--- src/rtl/sudoku_cell_picker.sv ---
// rtl/sudoku_cell_picker.sv - rejection-samples RNG nibbles into unique Sudoku givens
// All state advances on the falling edge of clka; outputs are decoded from registers only.
module sudoku_cell_picker #(
  parameter int NUM_CELLS = 17,
  parameter int RAND_LAT  = 2,
  parameter int MAX_TRIES = 15
) (
  input  logic       clka,
  input  logic       restart_n,
  input  logic       start,
  output logic       gen_rand_flag,
  input  logic [3:0] rand_setup,
  input  logic [3:0] rand_A,
  input  logic [3:0] rand_B,
  output logic       cell_valid,
  input  logic       cell_ready,
  output logic [3:0] cell_row,
  output logic [3:0] cell_col,
  output logic [3:0] cell_val,
  output logic       busy,
  output logic       done,
  output logic       err,
  output logic [7:0] reject_total
);

  localparam int WW = $clog2(RAND_LAT + 1);

  typedef enum logic [2:0] {
    S_IDLE, S_REQ, S_WAIT, S_CHECK, S_EMIT, S_DONE
  } state_t;

  state_t        state_q, state_d;
  logic [WW-1:0] wait_cnt_q, wait_cnt_d;
  logic [3:0]    cap_setup_q, cap_setup_d;
  logic [3:0]    cap_a_q, cap_a_d;
  logic [3:0]    cap_b_q, cap_b_d;
  logic [80:0]   occ_q, occ_d;
  logic [6:0]    count_q, count_d;
  logic [7:0]    tries_q, tries_d;
  logic          err_q, err_d;
  logic [7:0]    reject_q, reject_d;
  logic [3:0]    row_q, row_d;
  logic [3:0]    col_q, col_d;
  logic [3:0]    val_q, val_d;

  logic          in_range;
  logic [6:0]    idx;
  logic          accept;

  // Index is forced to zero unless the nibbles are in range, so stray values never address occ_q.
  always_comb begin
    in_range = (cap_a_q <= 4'd8) && (cap_b_q <= 4'd8) &&
               (cap_setup_q >= 4'd1) && (cap_setup_q <= 4'd9);
    idx      = in_range ? (({3'b000, cap_a_q} * 7'd9) + {3'b000, cap_b_q}) : 7'd0;
    accept   = in_range && !occ_q[idx];
  end

  always_comb begin
    state_d     = state_q;
    wait_cnt_d  = wait_cnt_q;
    cap_setup_d = cap_setup_q;
    cap_a_d     = cap_a_q;
    cap_b_d     = cap_b_q;
    occ_d       = occ_q;
    count_d     = count_q;
    tries_d     = tries_q;
    err_d       = err_q;
    reject_d    = reject_q;
    row_d       = row_q;
    col_d       = col_q;
    val_d       = val_q;
    case (state_q)
      S_IDLE, S_DONE: begin
        if (start) begin
          occ_d    = '0;
          count_d  = '0;
          tries_d  = '0;
          err_d    = 1'b0;
          reject_d = '0;
          state_d  = S_REQ;
        end
      end
      S_REQ: begin
        wait_cnt_d = '0;
        state_d    = S_WAIT;
      end
      S_WAIT: begin
        if (wait_cnt_q == WW'(RAND_LAT - 1)) begin
          cap_setup_d = rand_setup;
          cap_a_d     = rand_A;
          cap_b_d     = rand_B;
          state_d     = S_CHECK;
        end else begin
          wait_cnt_d = wait_cnt_q + 1'b1;
        end
      end
      S_CHECK: begin
        if (accept) begin
          row_d        = cap_a_q;
          col_d        = cap_b_q;
          val_d        = cap_setup_q;
          occ_d[idx]   = 1'b1;
          count_d      = count_q + 7'd1;
          tries_d      = '0;
          state_d      = S_EMIT;
        end else begin
          if (reject_q != 8'hff) reject_d = reject_q + 8'd1;
          tries_d = tries_q + 8'd1;
          if (tries_q + 8'd1 == 8'(MAX_TRIES)) begin
            err_d   = 1'b1;
            state_d = S_DONE;
          end else begin
            state_d = S_REQ;
          end
        end
      end
      S_EMIT: begin
        if (cell_ready) state_d = (count_q == 7'(NUM_CELLS)) ? S_DONE : S_REQ;
      end
      default: state_d = S_IDLE;
    endcase
  end

  always_ff @(negedge clka or negedge restart_n) begin
    if (!restart_n) begin
      state_q     <= S_IDLE;
      wait_cnt_q  <= '0;
      cap_setup_q <= '0;
      cap_a_q     <= '0;
      cap_b_q     <= '0;
      occ_q       <= '0;
      count_q     <= '0;
      tries_q     <= '0;
      err_q       <= 1'b0;
      reject_q    <= '0;
      row_q       <= '0;
      col_q       <= '0;
      val_q       <= '0;
    end else begin
      state_q     <= state_d;
      wait_cnt_q  <= wait_cnt_d;
      cap_setup_q <= cap_setup_d;
      cap_a_q     <= cap_a_d;
      cap_b_q     <= cap_b_d;
      occ_q       <= occ_d;
      count_q     <= count_d;
      tries_q     <= tries_d;
      err_q       <= err_d;
      reject_q    <= reject_d;
      row_q       <= row_d;
      col_q       <= col_d;
      val_q       <= val_d;
    end
  end

  assign gen_rand_flag = (state_q == S_REQ);
  assign cell_valid    = (state_q == S_EMIT);
  assign busy          = (state_q != S_IDLE) && (state_q != S_DONE);
  assign done          = (state_q == S_DONE);
  assign err           = err_q;
  assign reject_total  = reject_q;
  assign cell_row      = row_q;
  assign cell_col      = col_q;
  assign cell_val      = val_q;

endmodule

--- config.mk ---
export PLATFORM = ihp-sg13g2
export DESIGN_NAME = sudoku_cell_picker
export DESIGN_NICKNAME = d
export VERILOG_FILES = /design/src/rtl/sudoku_cell_picker.sv
export SDC_FILE = /design/constraint.sdc
export NUM_CORES = 1
export LEC_CHECK = 0
export ABC_AREA = 0
export BUFFER_PORTS_ARGS = -buffer_cell sg13g2_buf_2
export CORE_ASPECT_RATIO = 0.8
export CORE_UTILIZATION = 35
export CTS_BUF_LIST = sg13g2_buf_4 sg13g2_buf_8
export CTS_CLUSTER_DIAMETER = 40
export DETAILED_ROUTE_END_ITERATION = 12
export HOLD_SLACK_MARGIN = 0.1
export PLACE_DENSITY_LB_ADDON = 0.25
export SYNTH_ARGS = -nofsm -noshare
export SYNTH_HDL_FRONTEND = slang
export SYNTH_SLANG_ARGS = --single-unit
--- constraint.sdc ---
create_clock -name clka -period 2.4 [get_ports clka]
set_input_delay 0.12 -clock clka [delete_from_list [all_inputs] [get_ports clka]]
set_output_delay 0.12 -clock clka [all_outputs]
set_load 0.05 [all_outputs]
==> run metrics, run 1 <==
result of the run=finished, violations left; failing checks=max-fanout violations, negative setup slack; detailed-route vias per instance=around 5.8; residual overflow from global routing=0; detailed router's first-iteration violation count=324; required time at the endpoint of the critical path=3.80 ns; Crit. End Element=flop; Hold Crit Class=reg -> reg; DIE AREA=52800 µm²; clock latency on the worst-skew pair=roughly 0.34 ns; setup ws final=-0.0584 ns; global-route wire length before repair=between 40 and 50 mm; critical path type=reg -> reg; Worst Clk Skew=around 0.021 ns; ordered cell list for the critical path=xor2_1, buf_2, nor3_2, a221oi_1, buf_2, buf_2, nand3b_1, and4_1, a21o_1, nand4_1, a221oi_1, buf_2, o21ai_1, buf_4, or4_1, buf_4, o21ai_1; Lkg Pwr=between 1000 and 1500 nW; Achievable Freq=407 MHz; total routing resource utilization after global routing=0.0750; count of clock tree sinks=between 100 and 150; destination of the critical timing path=occ_q[25]; highest-delay cell along the critical path=sg13g2_or4_1; power density over the cells=624 nW/µm²; minimum period implied by the final worst setup slack=2.46 ns; Setup WS pre-CTS=-0.110 ns; number of max-fanout violations in the final report=1; number of storage elements in the synthesis netlist=134; Antenna Nets Post-Route=0; fraction of synthesized cell area taken by the top area cell type=0.495; final sum of negative setup slack=-0.837 ns; Yosys warnings=1; number of port buffers=40; Mapped Nets=844; maximum number of pins on one net before global-route repair=17; Setup-failing EPs final=33; signed area change from the synthesized netlist to the final layout=29.3%; DRC Markers=0; most frequent cell after synthesis=sg13g2_o21ai_1; r2r endpoint=occ_q[25]; tap cell instance count=0; clock transition at the register clock pins on the worst setup and hold paths after CTS=0.03 ns; per-instance average area after synthesis=16.0 µm²; fraction of the yosys area taken by sequential cells=0.495; TritonCTS clock tree=built; vias in the first global route=7348; worst r2r path cells=17; Initial DRT Pass Iterations=4; Net count, final=1209; number of gates on the worst path with buffers counted=17; Inserted Clock Buffers=49; Non-Filler Instances=1197; Vert. Die Dim=209 µm; cell taking the most area after synthesis=sg13g2_dfrbpq_1; H-Tree Depth=5; post-detailed-placement half-perimeter wirelength=21.4 mm; startpoint class of the critical path=flop; Total Routed Length=approximately 30 mm; cell count after synthesis=828; CTS Buffer Depth=3; slew at the pin with the worst max-slew slack=0.678 ns; antenna diode count=0; share of post-route cells with drive strength above 1=0.178; Area contributors post-synth=sg13g2_dfrbpq_1 (50%), sg13g2_o21ai_1 (9.3%), sg13g2_nand2_1 (7.1%), sg13g2_mux2_1 (3.8%), sg13g2_buf_1 (2.5%); Core Area=36900 µm²; Slew Viols, Final=0; flip-flop cell with the highest count after synthesis=sg13g2_dfrbpq_1; final weighted congestion of routability-driven global placement=0.514; clock root cell=sg13g2_buf_8; unique cell type count in the Yosys netlist=32; I/O pin count=41; Worst IR Drop VDD=0.0179 V; worst hold path startpoint=occ_q[11]; Register-to-Register Setup Slack=-0.06 ns; arrival time of data at the critical path endpoint=3.86 ns; Tcrit/Tclk final=1.02; setup repair after global routing missed its margin=true; number of placed cells counting well taps=987; initial antenna violation count=0; vias after detailed routing=roughly 7.0k; number of violations of the max-capacitance limit=0; cell family with the largest share of critical-path delay=buffers and inverters; most common cell type on the critical path=sg13g2_buf_2; buffering stage count on the worst path with inverters included=6; CP Launch Point=cap_b_q[2]; cell area after synthesis=13300 µm²; number of rows in the core area=45; top fanout value on the critical path=4; Starting Density=0.359; fill cell count=roughly 2.3k; Hold Fails Final Rpt=0; Hold WS=0.282 ns; Die Width=253 µm; relative slew slack=0.730; delay of the slowest cell on the worst path=0.24 ns; wire per inst=25.0 µm; Commonest cells post-synth=sg13g2_o21ai_1 (136), sg13g2_dfrbpq_1 (134), sg13g2_nand2_1 (130), sg13g2_buf_1 (46), sg13g2_a21oi_1 (36); critical register-to-register path startpoint=cap_b_q[2]
worst min path at each step:
| stage | endpoint | slack (ns) | cells after the start |
|---|---|---|---|
| 6_report | occ_q[11] | 0.28 | 2 |
| 5_1_grt | occ_q[21] | 0.30 | 2 |
| 4_1_cts | occ_q[52] | 0.28 | 2 |
| 3_5_place_dp | occ_q[20] | 0.28 | 2 |
| 3_3_place_gp | occ_q[12] | 0.27 | 2 |
| 2_1_floorplan | occ_q[52] | 0.26 | 2 |
through the flow:
step	utilization	cell area, µm²	power (W)
6_report	0.465	17100	0.0107
3_3_place_gp	0.400	14800	0.00785
2_1_floorplan	-	13300	0.00644
5_1_grt	0.465	17100	0.0113
3_5_place_dp	0.401	14800	0.00787
4_1_cts	0.455	16800	0.0105
registers in the layout, indices dropped and copies added (netlist names):
name,count
occ_q,81
reject_total,8
tries_q,8
count_q,7
cap_a_q,4
cap_b_q,4
cap_setup_q,4
cell_col,4
cell_row,4
cell_val,4
state_q,3
wait_cnt_q,2
err,1
worst register-to-register path: stages (launching register included):
cell and delay, ns:
sg13g2_dfrbpq_2 0.21, sg13g2_xor2_1 0.20, sg13g2_buf_2 0.14, sg13g2_nor3_2 0.05, sg13g2_a221oi_1 0.10, sg13g2_buf_2 0.14, sg13g2_buf_2 0.09, sg13g2_nand3b_1 0.07
sg13g2_and4_1 0.16, sg13g2_a21o_1 0.11, sg13g2_nand4_1 0.16, sg13g2_a221oi_1 0.18, sg13g2_buf_2 0.12, sg13g2_o21ai_1 0.08, sg13g2_buf_4 0.11, sg13g2_or4_1 0.24
sg13g2_buf_4 0.11, sg13g2_o21ai_1 0.08
final cells by class:
type                            instances  area [µm²]  area share
Clock inverter                        140         762      0.0444
Inverter                               21         116     0.00677
Sequential cell                       134        6580       0.384
Timing Repair Buffer                  257        2610       0.152
Clock buffer                           49        1160      0.0674
Multi-Input combinational cell        596        5930       0.346
repair_timing:
action | CTS | global route
hold buffers | 0 | 0
gates resized for setup | 14 | 43
pin swaps | 12 | 53
setup endpoints to repair | 115 | 120
setup buffers | 9 | 14
where the power goes:
group / internal [W] / switching (W)
Sequential: 0.00363 / 0.000254
Clock: 0.00167 / 0.00106
Combinational: 0.00183 / 0.00224
cell usage in the layout (no fill, tap or decap), types with 2 or more instances in the layout:
cell and count:
sg13g2_inv_1 160, sg13g2_o21ai_1 136, sg13g2_nand2_1 129, sg13g2_dfrbpq_1 127, sg13g2_buf_1 120, sg13g2_buf_2 97
sg13g2_buf_8 76, sg13g2_nand3_1 35, sg13g2_a21oi_1 33, sg13g2_mux2_1 28, sg13g2_nor2_1 27, sg13g2_nand3b_1 25
sg13g2_and2_1 19, sg13g2_a22oi_1 19, sg13g2_nand4_1 18, sg13g2_nand2b_1 15, sg13g2_a221oi_1 14, sg13g2_a21o_1 13
sg13g2_buf_4 12, sg13g2_nor2b_1 10, sg13g2_nor3_1 9, sg13g2_xnor2_1 8, sg13g2_or4_1 7, sg13g2_or2_1 7
sg13g2_dfrbpq_2 7, sg13g2_xor2_1 5, sg13g2_or3_1 5, sg13g2_and4_1 5, sg13g2_and3_1 5, sg13g2_nor4_1 5
sg13g2_nor2b_2 3, sg13g2_a21oi_2 3, sg13g2_nor2_2 3, sg13g2_nor3_2 2, sg13g2_nand2b_2 2
cell families after synthesis:
logic type                after synthesis  share of synthesized area
and+or+nand+nor                       337                      0.228
AOI/OAI and AO/OA                     218                      0.161
DFF                                   134                      0.495
buffers and inverters                  98                     0.0636
muxes                                  28                     0.0383
xor gates and xnor gates               13                     0.0142
per-layer routing:
layer,wire length (µm),GRT usage,vias to the layer above
Metal1,-,-,3736
Metal2,14600,0.161,3168
Metal3,15000,0.140,74
Metal4,279,0.000408,0
Metal5,0,0,-
Power figures use the tool's default switching activity.
==> run 2, diff against run 1 <==
Settings changed: SLEW_MARGIN set to 10.
Clock period 2.4 ns to 2.71 ns, I/O delays scaled along.
==> run metrics, run 2 (same netlist as run 1, synthesis figures left out) <==
result of the run=finished, violations left; failing checks=max-fanout violations; Core Area=36900 µm²; worst r2r path cells=16; post-detailed-placement half-perimeter wirelength=20.9 mm; detailed router's first-iteration violation count=261; number of rows in the core area=45; P_int=0.00595 W; setup repair after global routing missed its margin=true; number of max-fanout violations in the final report=1; clock root cell=sg13g2_buf_8; critical path type=reg -> out; H-Tree Depth=5; slew at the pin with the worst max-slew slack=0.538 ns; Tcrit/Tclk final=0.962; Initial DRT Pass Iterations=4; destination of the critical timing path=busy; minimum period implied by the final worst setup slack=2.61 ns; Register-to-Register Setup Slack=0.10 ns; DRC Markers=0; Lkg Pwr=1370 nW; Hold Fails Final Rpt=0; vias after detailed routing=6817; commonest non-fill, non-tap cell in the layout=sg13g2_inv_1; Inserted Clock Buffers=49; startpoint class of the critical path=flop; wire per inst=roughly 26 µm; required time at the endpoint of the critical path=2.57 ns; Total Routed Length=around 29 mm; clock network fraction of design power=0.271; CTS Buffer Depth=3; share of post-route cells with drive strength above 1=0.129; switching share of power=0.336; number of port buffers=40; final weighted congestion of routability-driven global placement=0.512; Antenna Nets Post-Route=0; number of violations of the max-capacitance limit=0; Hold Crit Class=reg -> reg; Net count, final=between 1k and 1.5k; I/O pin count=slightly above 40; residual overflow from global routing=0; top fanout value on the critical path=7; clock latency on the worst-skew pair=0.34 ns; detailed-route vias per instance=between 6 and 7; Net Switching=0.00301 W; Starting Density=0.359; global-route wire length before repair=46.1 mm; final sum of negative setup slack=0 ns; total routing resource utilization after global routing=0.0728; count of clock tree sinks=134; Achievable Freq=383 MHz; critical register-to-register path startpoint=cap_a_q[2]; Setup-failing EPs final=0; largest register by flop count=occ_q; final core utilization=0.442; tap cell instance count=0; Crit. End Element=primary output; DIE AREA=52800 µm²; signed area change from the synthesized netlist to the final layout=23.1%; CP Launch Point=state_q[0]; maximum number of pins on one net before global-route repair=17; arrival time of data at the critical path endpoint=2.47 ns; Overall Power=about 0.009 W; antenna diode count=0; Die Width=253 µm; initial antenna violation count=0; Largest register FFs=~80; power density over the cells=549 nW/µm²; power share of the combinational group=0.347; Reg power frac=0.383; TritonCTS clock tree=built; relative slew slack=0.785; r2r endpoint=occ_q[73]; most frequent cells in the layout=sg13g2_inv_1 (160), sg13g2_o21ai_1 (136), sg13g2_dfrbpq_1 (133); Post-CTS Hold Buffers=0; Slew Viols, Final=0; vias in the first global route=7155; clock transition at the register clock pins on the worst setup and hold paths after CTS=0.02 ns; Vert. Die Dim=~210 µm; Worst IR Drop VDD=approximately 0.010 V; Worst Clk Skew=0.0150 ns
run 2: cell types whose count changed in the layout (fill, tap and decap cells not counted), moves of 2 or more:
cell,change
sg13g2_buf_2,-35
sg13g2_a21oi_1,+2
sg13g2_buf_4,+3
sg13g2_nor2b_2,-3
sg13g2_a21oi_2,-2
sg13g2_dfrbpq_2,-6
sg13g2_buf_1,-12
sg13g2_nor2_1,+2
sg13g2_buf_8,-17
sg13g2_dfrbpq_1,+6
sg13g2_nor2_2,-2
sg13g2_nor2b_1,+3
run 2: per-layer routing:
| metal | share of wire | GRT usage | vias to the layer above | wire length (µm) |
|---|---|---|---|---|
| Metal4 | 0.021 | 0.0000816 | 0 | 605 |
| Metal5 | 0 | 0 | - | 0 |
| Metal1 | - | - | 3611 | - |
| Metal3 | 0.50 | 0.134 | 96 | 14600 |
| Metal2 | 0.48 | 0.159 | 3110 | 13800 |
run 2: power groups by stage:
stage | logic, W | clock network [W] | registers [W]
finish | 0.00311 | 0.00243 | 0.00343
global route | 0.00341 | 0.00263 | 0.00347
CTS | 0.00293 | 0.00243 | 0.00344
detailed placement | 0.00291 | 0.000212 | 0.00345
global placement | 0.00290 | 0.000212 | 0.00345
floorplan | 0.00197 | 0.000212 | 0.00352
run 2: layout make-up:
class | count | area [µm²]
Clock buffer | 49 | 1160
Timing Repair Buffer | 196 | 1850
Multi-Input combinational cell | 596 | 5880
Clock inverter | 140 | 762
Inverter | 21 | 116
Sequential cell | 134 | 6570
Fill cell | 2297 | 20600
run 2: worst min path at each step:
stage / startpoint / cells after the start / end
final: occ_q[61] / 2 / occ_q[61]
after global routing: occ_q[41] / 2 / occ_q[41]
after CTS: occ_q[28] / 2 / occ_q[28]
after detailed placement: occ_q[52] / 2 / occ_q[52]
after global placement: occ_q[21] / 2 / occ_q[21]
after floorplan: occ_q[52] / 2 / occ_q[52]
run 2: per-stage QoR:
stage | hold slack, ns | instance area (µm²) | instances | worst slack (ns)
after floorplan | 0.262 | 13300 | 828 | 0.329
after global placement | 0.272 | 14100 | 934 | -0.0389
after detailed placement | 0.276 | 14100 | 934 | -0.0320
after CTS | 0.283 | 16000 | 1124 | 0.0155
after global routing | 0.292 | 16300 | 1136 | -0.112
final | 0.280 | 16300 | 1136 | 0.102
run 2: timing repair:
item / in CTS / in global routing
resized for setup: 2 / 36
cloned: 0 / 0
pin swaps: 3 / 23
setup buffers: 2 / 12
endpoints found under the setup margin: 65 / 119
run 2: critical path, cell delays in order (launching register included):
cell	delay, ns
sg13g2_dfrbpq_1	0.23
sg13g2_inv_1	0.14
sg13g2_nand2_2	0.11
sg13g2_a21oi_1	0.13
sg13g2_inv_1	0.05
sg13g2_buf_2	0.14
